<file path="src/rtl/clk_disp_scan.sv">
// rtl/clk_disp_scan.sv - digit scan counter, double-dabble BCD formatter and blinking digit bank
// Fields are snapshotted on the frame wrap, converted one at a time, then committed to the bank atomically.
module clk_disp_scan #(
  parameter int DIGITS    = 8,
  parameter int SCAN_DIV  = 1000,
  parameter int BLINK_DIV = 250
) (
  input  logic                       clk,
  input  logic                       rst,
  input  logic [5:0]                 mode,
  input  logic [2:0]                 alarm_mode,
  input  logic [10:0]                hour,
  input  logic [10:0]                minute,
  input  logic [10:0]                second,
  input  logic [10:0]                temp_hour,
  input  logic [10:0]                temp_minute,
  input  logic [10:0]                temp_second,
  input  logic [5:0]                 month,
  input  logic [10:0]                day,
  input  logic [10:0]                week,
  input  logic [15:0]                year,
  input  logic [DIGITS-1:0]          blink_mask,
  output logic [$clog2(DIGITS)-1:0]  light,
  output logic [3:0]                 num,
  output logic                       dot,
  output logic                       busy
);
  localparam int LW = $clog2(DIGITS);
  localparam int PW = $clog2(SCAN_DIV + 1);
  localparam int BW = $clog2(BLINK_DIV + 1);
  localparam logic [3:0] C_DASH  = 4'd11;
  localparam logic [3:0] C_BLANK = 4'd12;
  localparam logic [DIGITS-1:0] SHOWN = DIGITS'(8'hFF);

  typedef enum logic [2:0] {S_IDLE, S_LOAD, S_SHIFT, S_STORE, S_COMMIT} state_t;
  typedef enum logic [1:0] {K_BLANK, K_TIME, K_DATE, K_YEAR} kind_t;

  state_t            state_q, state_d;
  kind_t             kind_q, kind_d;
  logic [PW-1:0]     pre_q, pre_d;
  logic [LW-1:0]     light_q, light_d;
  logic [BW-1:0]     bcnt_q, bcnt_d;
  logic              phase_q, phase_d;
  logic [2:0][15:0]  fld_q, fld_d;
  logic [10:0]       week_q, week_d;
  logic [1:0]        k_q, k_d;
  logic [3:0]        cnt_q, cnt_d;
  logic [13:0]       sr_q, sr_d;
  logic [15:0]       bcd_q, bcd_d;
  logic [7:0][3:0]   stage_q, stage_d, bank_q, bank_d;
  logic              year_q, year_d;
  logic [3:0]        num_q, num_d;
  logic              dot_q, dot_d;

  logic              pre_tc, frame, last;
  logic [15:0]       cur, roc, yc;
  logic [3:0]        two_hi, two_lo;
  logic [2:0]        base3, base4;

  function automatic logic [15:0] add3(input logic [15:0] b);
    logic [15:0] r;
    r = b;
    for (int i = 0; i < 4; i++)
      if (b[4*i +: 4] >= 4'd5) r[4*i +: 4] = b[4*i +: 4] + 4'd3;
    return r;
  endfunction

  // Leading-zero blanking over four digits; the ones digit is always shown.
  function automatic logic [15:0] blank4(input logic [15:0] b);
    logic [15:0] c;
    c[15:12] = (b[15:12] == 4'd0) ? C_BLANK : b[15:12];
    c[11:8]  = (b[15:8]  == 8'd0) ? C_BLANK : b[11:8];
    c[7:4]   = (b[15:4]  == 12'd0) ? C_BLANK : b[7:4];
    c[3:0]   = b[3:0];
    return c;
  endfunction

  always_comb begin
    pre_tc  = (pre_q == PW'(SCAN_DIV - 1));
    frame   = pre_tc && (light_q == LW'(DIGITS - 1));
    pre_d   = pre_tc ? '0 : pre_q + 1'b1;
    light_d = light_q;
    if (pre_tc) light_d = frame ? '0 : light_q + 1'b1;
    bcnt_d  = bcnt_q;
    phase_d = phase_q;
    if (frame) begin
      if (bcnt_q == BW'(BLINK_DIV - 1)) begin
        bcnt_d  = '0;
        phase_d = ~phase_q;
      end else begin
        bcnt_d = bcnt_q + 1'b1;
      end
    end
  end

  always_comb begin
    state_d = state_q;
    kind_d  = kind_q;
    fld_d   = fld_q;
    week_d  = week_q;
    k_d     = k_q;
    cnt_d   = cnt_q;
    sr_d    = sr_q;
    bcd_d   = bcd_q;
    stage_d = stage_q;
    bank_d  = bank_q;
    year_d  = year_q;
    cur     = fld_q[k_q];
    roc     = fld_q[0] - 16'd1911;
    two_hi  = (cur > 16'd99) ? C_DASH : bcd_q[7:4];
    two_lo  = (cur > 16'd99) ? C_DASH : bcd_q[3:0];
    base3   = {k_q, 1'b0} + {1'b0, k_q};
    base4   = {k_q[0], 2'b00};
    yc      = blank4(bcd_q);
    last    = (kind_q == K_TIME) ? (k_q == 2'd2) : (k_q == 2'd1);
    case (state_q)
      S_IDLE: if (frame) begin
        state_d = S_LOAD;
        k_d     = '0;
        stage_d = {8{C_BLANK}};
        week_d  = week;
        fld_d   = '0;
        kind_d  = K_BLANK;
        case (mode)
          6'd1, 6'd5: begin
            kind_d = K_TIME;
            if (mode == 6'd5 && alarm_mode != 3'd0) begin
              fld_d[0] = {5'd0, temp_hour};
              fld_d[1] = {5'd0, temp_minute};
              fld_d[2] = {5'd0, temp_second};
            end else begin
              fld_d[0] = {5'd0, hour};
              fld_d[1] = {5'd0, minute};
              fld_d[2] = {5'd0, second};
            end
          end
          6'd2: begin
            kind_d   = K_DATE;
            fld_d[0] = {10'd0, month};
            fld_d[1] = {5'd0, day};
          end
          6'd3: begin
            kind_d   = K_YEAR;
            fld_d[0] = year;
          end
          default: ;
        endcase
      end
      S_LOAD: begin
        sr_d    = (kind_q == K_YEAR && k_q == 2'd1) ? roc[13:0] : cur[13:0];
        bcd_d   = '0;
        cnt_d   = '0;
        state_d = S_SHIFT;
      end
      S_SHIFT: begin
        bcd_d = {add3(bcd_q) << 1} | {15'd0, sr_q[13]};
        sr_d  = sr_q << 1;
        cnt_d = cnt_q + 4'd1;
        if (cnt_q == 4'd13) state_d = S_STORE;
      end
      S_STORE: begin
        case (kind_q)
          K_TIME, K_DATE: begin
            stage_d[base3]        = two_hi;
            stage_d[base3 + 3'd1] = two_lo;
            if (k_q != 2'd2) stage_d[base3 + 3'd2] = C_DASH;
            if (kind_q == K_DATE && k_q == 2'd1) begin
              stage_d[6] = C_DASH;
              stage_d[7] = (week_q <= 11'd9) ? week_q[3:0] : C_DASH;
            end
          end
          K_YEAR: begin
            // An out-of-range year dashes Y and leaves R blank, as does a pre-ROC year.
            if (fld_q[0] > 16'd9999)
              yc = (k_q == 2'd0) ? {4{C_DASH}} : {4{C_BLANK}};
            else if (k_q == 2'd1 && fld_q[0] <= 16'd1911)
              yc = {4{C_BLANK}};
            stage_d[base4]        = yc[15:12];
            stage_d[base4 + 3'd1] = yc[11:8];
            stage_d[base4 + 3'd2] = yc[7:4];
            stage_d[base4 + 3'd3] = yc[3:0];
          end
          default: ;
        endcase
        if (last) begin
          state_d = S_COMMIT;
        end else begin
          k_d     = k_q + 2'd1;
          state_d = S_LOAD;
        end
      end
      S_COMMIT: begin
        bank_d  = stage_q;
        year_d  = (kind_q == K_YEAR);
        state_d = S_IDLE;
      end
      default: state_d = S_IDLE;
    endcase
  end

  // Outputs look at next-state light and bank so they line up with light and a commit shows next cycle.
  always_comb begin
    num_d = C_BLANK;
    if (SHOWN[light_d] && !(blink_mask[light_d] && !phase_d)) num_d = bank_d[light_d[2:0]];
    dot_d = !(year_d && light_d == LW'(3));
  end

  always_ff @(posedge clk or posedge rst) begin
    if (rst) begin
      state_q <= S_IDLE;
      kind_q  <= K_BLANK;
      pre_q   <= '0;
      light_q <= '0;
      bcnt_q  <= '0;
      phase_q <= 1'b1;
      fld_q   <= '0;
      week_q  <= '0;
      k_q     <= '0;
      cnt_q   <= '0;
      sr_q    <= '0;
      bcd_q   <= '0;
      stage_q <= {8{C_BLANK}};
      bank_q  <= {8{C_BLANK}};
      year_q  <= 1'b0;
      num_q   <= C_BLANK;
      dot_q   <= 1'b1;
    end else begin
      state_q <= state_d;
      kind_q  <= kind_d;
      pre_q   <= pre_d;
      light_q <= light_d;
      bcnt_q  <= bcnt_d;
      phase_q <= phase_d;
      fld_q   <= fld_d;
      week_q  <= week_d;
      k_q     <= k_d;
      cnt_q   <= cnt_d;
      sr_q    <= sr_d;
      bcd_q   <= bcd_d;
      stage_q <= stage_d;
      bank_q  <= bank_d;
      year_q  <= year_d;
      num_q   <= num_d;
      dot_q   <= dot_d;
    end
  end

  assign light = light_q;
  assign num   = num_q;
  assign dot   = dot_q;
  assign busy  = (state_q != S_IDLE);
endmodule

</file>
<file path="config.mk">
export PLATFORM = ihp-sg13g2
export DESIGN_NAME = clk_disp_scan
export DESIGN_NICKNAME = d
export VERILOG_FILES = /design/src/rtl/clk_disp_scan.sv
export SDC_FILE = /design/constraint.sdc
export NUM_CORES = 1
export LEC_CHECK = 0
export CORE_ASPECT_RATIO = 1.25
export CORE_MARGIN = 25
export CORE_UTILIZATION = 30
export DETAILED_ROUTE_END_ITERATION = 10
export DONT_BUFFER_PORTS = 1
export PLACE_DENSITY = 0.47
export SKIP_LAST_GASP = 1
export SLEW_MARGIN = 40
export SYNTH_ARGS = -nofsm -noshare
export SYNTH_HDL_FRONTEND = slang
export SYNTH_SLANG_ARGS = --single-unit
export TNS_END_PERCENT = 50
</file>
<file path="constraint.sdc">
create_clock -name clk -period 6.3 [get_ports clk]
set_input_delay 0.945 -clock clk [delete_from_list [all_inputs] [get_ports clk]]
set_output_delay 0.945 -clock clk [all_outputs]
set_load 0.01 [all_outputs]
</file>
==> metrics.log, run 1 <==
INFO  metric outcome = finished, violations left
INFO  metric failing_checks = fanout limit
INFO  metric number_of_max_fanout_violations_in_the_final_report = 1
INFO  metric track_usage = 0.0645
INFO  metric grt_most_used_layer = Metal2
INFO  metric ys_types = 35
INFO  metric leakagePower = 2.81 uW
INFO  metric port_buffers = 0
INFO  metric antenna_left = 0
INFO  metric cts_num_sinks = 182
INFO  metric synth_top_cell_area_share = 0.451
INFO  metric routedWlPerCell = 36.1 um
INFO  metric timing.max_slew.rel_slack = 0.744
INFO  metric cts_buffer_depth = 3
INFO  metric vias = 9089
INFO  metric final.fill_count = 4196
INFO  metric drt_wl_total = 46400 um
INFO  metric critPathRequiredTime = 6.46 ns
INFO  metric pre_cts_slack = 3.63 ns
INFO  metric grt_first_pass_wirelength = 69200 um
INFO  metric vias_in_the_first_global_route = 9436
INFO  metric cts.root.buffer_cell = sg13g2_buf_16
INFO  metric row_count = 75
INFO  metric global_route_metal3_utilization = 0.101
INFO  metric fraction_of_final_layout_cells_with_drive_strength_greater_than_1 = 0.0490
INFO  metric cell_by_cell_trace_of_the_critical_path = buf_1 -> buf_1 -> nor2b_1 -> buf_1 -> a22oi_1 -> nand3_1 -> a21oi_1 -> nand2b_1 -> buf_1 -> buf_1 -> nor4_1 -> o21ai_1
INFO  metric grt_setup_unrepaired = false
INFO  metric seq_power_share = 0.485
INFO  metric overflow = 0
INFO  metric core_area = 64900 um2
INFO  metric critPathMostFrequentCell = sg13g2_buf_1
INFO  metric insertedDiodeCount = 0
INFO  metric final-hold-violation-count = 0
INFO  metric clock_power_share = 0.500
INFO  metric switching_power = 472 uW
INFO  metric detail_route.first_pass.iterations = 5
INFO  metric cts_resized = 0
INFO  metric floorplan.die_area = 94200 um2
INFO  metric layout.nets = 1406
INFO  metric timing_worst_setup_path_type = reg2reg
INFO  metric wl_metal4 = 2280 um
INFO  metric post-synth-top-area-cell = sg13g2_dfrbpq_1
INFO  metric finalWeightedCongestion = 0.592
INFO  metric worst_r2r_startpoint = k_q[0]
INFO  metric combinationalPowerShare = 0.015
INFO  metric drt-initial-drc-count = 556
INFO  metric finalSetupTns = 0 ns
INFO  metric tap_cells = 0
INFO  metric holdCritPathClass = reg2reg
INFO  metric irDropWorstVdd = 1.39 mV
INFO  metric ys_warn_count = 1
INFO  metric cts_setup_buffers = 0
INFO  metric globalRoutemetal4Util = 0.00351
INFO  metric hpwl = 37300 um
INFO  metric path_max_fanout = 8
INFO  metric timing.critical_path.arrival = 2.54 ns
INFO  metric clock_buffer_count_from_cts = 49
INFO  metric power.internal = 2680 uW
INFO  metric post_synth_instance_area = 19800 um2
INFO  metric critical-path-max-stage-delay = 0.26 ns
INFO  metric timing.critical_path.from_type = flip-flop
INFO  metric grt_antenna_before_repair = 0
INFO  metric synthFlopType = sg13g2_dfrbpq_1
INFO  metric worst_hold_startpoint = sr_q[1]
INFO  metric layout_worst_path_cycle_share = 0.378
INFO  metric area_growth_syn_to_layout = 11.4%
INFO  metric number_of_top_level_design_ports = 138
INFO  metric detail_route.vias_per_cell = 7.07
INFO  metric synthesized_flop_and_latch_total = 182
INFO  metric post-route-worst-setup-slack = 3.92 ns
INFO  metric hold_depth = 2
INFO  metric reg2reg_setup_slack = 3.92 ns
INFO  metric max_clock_freq = 420 MHz
INFO  metric metal3_wirelength = 20600 um
INFO  metric metal2_usage = 0.159
INFO  metric critical_path_depth = 12
INFO  metric yosysSeqAreaShare = 0.451
INFO  metric worst_hold_path.endpoint = sr_q[1]
INFO  metric metal2Wirelength = 23400 um
INFO  metric hold_buffers = 0
INFO  metric yosys-top-cells-area = sg13g2_dfrbpq_1 (45%), sg13g2_mux2_1 (8.4%), sg13g2_o21ai_1 (6.7%)
INFO  metric setup_viol_count_final = 0
INFO  metric synth_fp_nets = 1337
INFO  metric final_slew_viol_count = 0
INFO  metric cap_viol_max_count = 0
INFO  metric cts_htree_levels = 5
INFO  metric grt_max_degree = 17
INFO  metric pwr_density_cell = 143 nW/um2
INFO  metric timing.reg2reg.worst_path_depth = 12
INFO  metric syn_area_per_cell = 16.4 um2
INFO  metric skew_final = 0.00579 ns
INFO  metric critPathLaunch = k_q[0]
INFO  metric p_sw_frac = 0.150
INFO  metric die_w = 280 um
INFO  metric critical-path-top-delay-family = buffers and inverters
INFO  metric syn_inst = 1208
INFO  metric cp_slowest_cell = sg13g2_dfrbpq_1
INFO  metric tritoncts = built
INFO  metric timing.critical_path.buf_inv = 5
INFO  metric die_y = 337 um
INFO  metric cts.reportedPaths.clkPinSlew = 0.02 ns
INFO  metric capture_point_of_the_worst_reg_to_reg_path = stage_q[12]
INFO  metric setup.worst_path.end_class = flip-flop
INFO  metric tightest_slew = 0.641 ns
INFO  metric drt_drc_violations_left = 0
INFO  metric final.min_clock_period = 2.38 ns
INFO  metric floorplan.initialDensity = 0.304
INFO  metric worstSkewPairLatency = 0.29 ns
[cell type report]
cell class	count	area (um2)	share of cell area
repair buffers	133	965	0.0438
flip-flops and latches	182	8920	0.405
multi-input cells	862	9590	0.436
clock inverters	10	54.4	0.00247
inverters	49	267	0.0121
clock buffers	49	2220	0.101
[registers in the layout (all words and copies together), names as in the netlist, 3 cells and up]
register	count
fld_q	38
bank_q	32
stage_q	32
bcd_q	16
sr_q	14
week_q	11
pre_q	10
bcnt_q	8
cnt_q	4
num	4
light	3
state_q	3
[worst min-delay path: stages (launching register included)]
cell             delay, ns
sg13g2_dfrbpq_1       0.17
sg13g2_nand2_1        0.04
sg13g2_o21ai_1        0.04
[cells in the mapped netlist (18+ instances only)]
library cell / instances
sg13g2_a21o_1: 28
sg13g2_a21oi_1: 63
sg13g2_a221oi_1: 18
sg13g2_a22oi_1: 69
sg13g2_buf_1: 76
sg13g2_buf_2: 31
sg13g2_dfrbpq_1: 182
sg13g2_inv_1: 49
sg13g2_mux2_1: 91
sg13g2_mux4_1: 18
sg13g2_nand2_1: 102
sg13g2_nand2b_1: 22
sg13g2_nand3_1: 67
sg13g2_nor2_1: 67
sg13g2_nor3_1: 33
sg13g2_o21ai_1: 145
[worst max-delay path by stage]
stage	endpoint	slack [ns]
after CTS	stage_q[12]	3.94
after detailed placement	cnt_q[2]	3.63
after global routing	stage_q[12]	3.69
final	stage_q[12]	3.92
after floorplan	bank_q[0]	2.06
after global placement	cnt_q[3]	3.68
[cells in the final DEF (no fill, tap or decap), types with 18 or more instances in the layout]
cell and n:
sg13g2_a21o_1 28, sg13g2_a21oi_1 63, sg13g2_a221oi_1 18, sg13g2_a22oi_1 69, sg13g2_buf_1 133, sg13g2_buf_16 49
sg13g2_dfrbpq_1 182, sg13g2_inv_1 59, sg13g2_mux2_1 91, sg13g2_mux4_1 18, sg13g2_nand2_1 102, sg13g2_nand2b_1 22
sg13g2_nand3_1 67, sg13g2_nor2_1 67, sg13g2_nor3_1 33, sg13g2_o21ai_1 145
[routing by layer]
metal   share of wire  vias to the layer above
Metal2           0.51                     4234
Metal5       0.000065                        -
Metal4          0.049                        2
Metal3           0.45                      249
Metal1              -                     4604
[power by group through the flow]
stage               sequential [uW]  combinational, uW  clock (uW)
floorplan                      1550               37.3           0
global placement               1540               48.6           0
detailed placement             1540               48.9           0
CTS                            1530               49.0        1590
global route                   1530               53.0        1640
finish                         1530               48.1        1580
[cell families after synthesis]
kind of cell | after synthesis | share of synthesized area
compound gates | 324 | 0.165
xor+xnor | 31 | 0.0228
buf+inv | 164 | 0.0635
flops | 182 | 0.451
mux | 109 | 0.118
simple gates | 398 | 0.179
[through the flow]
step | area, um2 | utilization | hold slack, ns | total power (uW) | cells
after floorplan | 19800 | - | 0.263 | 1590 | 1208
after global placement | 19700 | 0.304 | 0.280 | 1590 | 1226
after detailed placement | 19700 | 0.304 | 0.280 | 1590 | 1226
after CTS | 22000 | 0.339 | 0.292 | 3170 | 1285
after global routing | 22000 | 0.339 | 0.297 | 3230 | 1285
final | 22000 | 0.339 | 0.288 | 3160 | 1285
Power figures use the tool's default switching activity.
==> inputs of run 2 (changes only) <==
--- a/config.mk
+++ b/config.mk
@@ -10,7 +10,7 @@
 export CORE_UTILIZATION = 30
 export DETAILED_ROUTE_END_ITERATION = 10
 export DONT_BUFFER_PORTS = 1
-export PLACE_DENSITY = 0.47
+export PLACE_DENSITY = 0.49
 export SKIP_LAST_GASP = 1
 export SLEW_MARGIN = 40
 export SYNTH_ARGS = -nofsm -noshare
==> constraint.sdc (replaced) <==
create_clock -name clk -period 2 [get_ports clk]
set_input_delay 0.3 -clock clk [delete_from_list [all_inputs] [get_ports clk]]
set_output_delay 0.3 -clock clk [all_outputs]
set_load 0.01 [all_outputs]
==> metrics.log, run 2 (same netlist as run 1, synthesis figures left out) <==
INFO  metric drt_drc_violations_left = 0 (unchanged)
INFO  metric wl_metal4 = 2780 um (+22%)
INFO  metric cts_buffer_depth = 3 (unchanged)
INFO  metric layout_top_registers = fld_q: 38 flops, bank_q: 32 flops, stage_q: 32 flops
INFO  metric power.internal = 8450 uW (+220%)
INFO  metric p_sw_frac = 0.150 (+0.000709)
INFO  metric hpwl = 38300 um (+2.7%)
INFO  metric tap_cells = 0 (unchanged)
INFO  metric timing_worst_setup_path_type = reg2reg
INFO  metric metal3_wirelength = 21400 um (+3.9%)
INFO  metric port_buffers = 0 (unchanged)
INFO  metric timing.max_slew.rel_slack = 0.842 (+0.0972)
INFO  metric row_count = 75 (unchanged)
INFO  metric finalSetupTns = 0 ns (unchanged)
INFO  metric number_of_top_level_design_ports = 138 (unchanged)
INFO  metric grt_setup_unrepaired = false
INFO  metric antenna_left = 0 (unchanged)
INFO  metric track_usage = 0.0667 (+0.00211)
INFO  metric setup.worst_path.end_class = flip-flop
INFO  metric die_y = 337 um (unchanged)
INFO  metric layout.cells.most_common_list = sg13g2_dfrbpq_1 (182), sg13g2_o21ai_1 (145), sg13g2_buf_1 (144)
INFO  metric seq_power_share = 0.485 (about the same)
INFO  metric drt-initial-drc-count = 616 (+11%)
INFO  metric drt_wl_total = 47800 um (+3.0%)
INFO  metric hold_buffers = 0 (unchanged)
INFO  metric worstSkewPairLatency = 0.29 ns (about the same)
INFO  metric holdCritPathClass = in2reg
INFO  metric insertedDiodeCount = 0 (unchanged)
INFO  metric leakagePower = 2.79 uW (-0.44%)
INFO  metric tightest_slew = 0.397 ns (-0.244 ns)
INFO  metric vias_in_the_first_global_route = 9828 (+4.2%)
INFO  metric final_common_cell = sg13g2_dfrbpq_1
INFO  metric hold-worst-slack = 0.115 ns (-0.173 ns)
INFO  metric overflow = 0 (unchanged)
INFO  metric die_w = 280 um (unchanged)
INFO  metric floorplan.initialDensity = 0.304 (unchanged)
INFO  metric finalWeightedCongestion = 0.593 (+0.22%)
INFO  metric pwr_density_cell = 445 nW/um2 (+210%)
INFO  metric cts.reportedPaths.clkPinSlew = 0.02 ns (about the same)
INFO  metric cts.root.buffer_cell = sg13g2_buf_16
INFO  metric layout_worst_path_cycle_share = 0.917 (+0.539)
INFO  metric grt_antenna_before_repair = 0 (unchanged)
INFO  metric final.min_clock_period = 1.83 ns (-0.549 ns)
INFO  metric timing.critical_path.from_type = flip-flop
INFO  metric skew_final = 0.00707 ns (+0.00128 ns)
INFO  metric irDropWorstVdd = 7.57 mV (+450%)
INFO  metric critPathRequiredTime = 2.14 ns (-4.32 ns)
INFO  metric final-hold-violation-count = 0 (unchanged)
INFO  metric detail_route.first_pass.iterations = 4 (-1)
INFO  metric outcome = finished, violations left
INFO  metric cap_viol_max_count = 0 (unchanged)
INFO  metric failing_checks = fanout limit
INFO  metric layout.nets = 1438 (+2.3%)
INFO  metric vias = 9500 (+4.5%)
INFO  metric clock_buffer_count_from_cts = 49 (unchanged)
INFO  metric grt_max_degree = 17 (unchanged)
INFO  metric timing.critical_path.arrival = 1.98 ns (-0.56 ns)
INFO  metric cts_htree_levels = 5 (unchanged)
INFO  metric final_slew_viol_count = 0 (unchanged)
INFO  metric top_register = fld_q
INFO  metric metal2Wirelength = 23500 um (+0.30%)
INFO  metric setup_viol_count_final = 0 (unchanged)
INFO  metric switching_power = 1500 uW (+220%)
INFO  metric routedWlPerCell = 36.3 um (+0.51%)
INFO  metric max_clock_freq = 545 MHz (+30%)
INFO  metric clock_power_share = 0.499 (about the same)
INFO  metric area_growth_syn_to_layout = 13.0%
INFO  metric path_max_fanout = 8 (unchanged)
INFO  metric floorplan.die_area = 94200 um2 (unchanged)
INFO  metric grt_first_pass_wirelength = 71700 um (+3.6%)
INFO  metric combinationalPowerShare = 0.016 (about the same)
INFO  metric largest_reg_flops = 38 (unchanged)
INFO  metric core_area = 64900 um2 (unchanged)
INFO  metric number_of_max_fanout_violations_in_the_final_report = 1 (unchanged)
INFO  metric detail_route.vias_per_cell = 7.21 (+2.0%)
INFO  metric cts_num_sinks = 182 (unchanged)
INFO  metric fraction_of_final_layout_cells_with_drive_strength_greater_than_1 = 0.0653 (+0.0163)
INFO  metric tritoncts = built
run 2: worst paths after layout:
kind / startpoint / to / slack [ns] / cells past startpoint
max reg2reg: k_q[0] / stage_q[19] / 0.17 / 9
min reg2reg: bcnt_q[2] / bcnt_q[2] / 0.29 / 1
max in group asynchronous: rst / bank_q[14] / 1.13 / 4
max: k_q[0] / stage_q[19] / 0.17 / 9
min: year[12] / fld_q[12] / 0.11 / 2
min in group asynchronous: rst / bcnt_q[3] / 0.33 / 2
run 2: critical path: stages (launching register included):
cell and delay (ns):
sg13g2_dfrbpq_1 0.20, sg13g2_buf_1 0.21, sg13g2_mux2_1 0.21, sg13g2_a22oi_1 0.11, sg13g2_nand3_1 0.13, sg13g2_a21oi_1 0.17
sg13g2_nor2b_1 0.25, sg13g2_buf_2 0.17, sg13g2_nand3b_1 0.10, sg13g2_a221oi_1 0.14
run 2: stage by stage:
stage / power, uW / std cells / area [um2] / util / worst slack, ns
final: 9950 / 1317 / 22300 / 0.344 / 0.167
after global routing: 10200 / 1317 / 22300 / 0.344 / 0.0299
after CTS: 10000 / 1317 / 22300 / 0.344 / 0.169
after detailed placement: 5010 / 1258 / 20100 / 0.309 / 0.196
after global placement: 5010 / 1258 / 20100 / 0.309 / 0.263
after floorplan: 4970 / 1208 / 19800 / - / 0.541
run 2: power by group through the flow:
stage | clock network (uW) | logic, uW | registers (uW)
2_1_floorplan | 0 | 117 | 4850
3_3_place_gp | 0 | 160 | 4850
3_5_place_dp | 0 | 160 | 4850
4_1_cts | 5030 | 161 | 4820
5_1_grt | 5180 | 174 | 4820
6_report | 4970 | 158 | 4820
run 2: metal layers:
metal | vias up | GRT usage | share of wire
Metal5 | - | 0 | 0.00038
Metal4 | 2 | 0.00506 | 0.058
Metal3 | 314 | 0.106 | 0.45
Metal2 | 4505 | 0.161 | 0.49
Metal1 | 4679 | - | -
run 2: repair_timing:
action	in CTS	in global routing
gates resized for setup	0	1
setup endpoints to repair	0	2
setup buffers	0	0
run 2: final cells by class:
type                    count  area [um2]
repair buffers            165        1280
clock inverters            10        54.4
multi-input cells         862        9590
fillers                  4166       42600
flip-flops and latches    182        8920
inverters                  49         272
clock buffers              49        2220
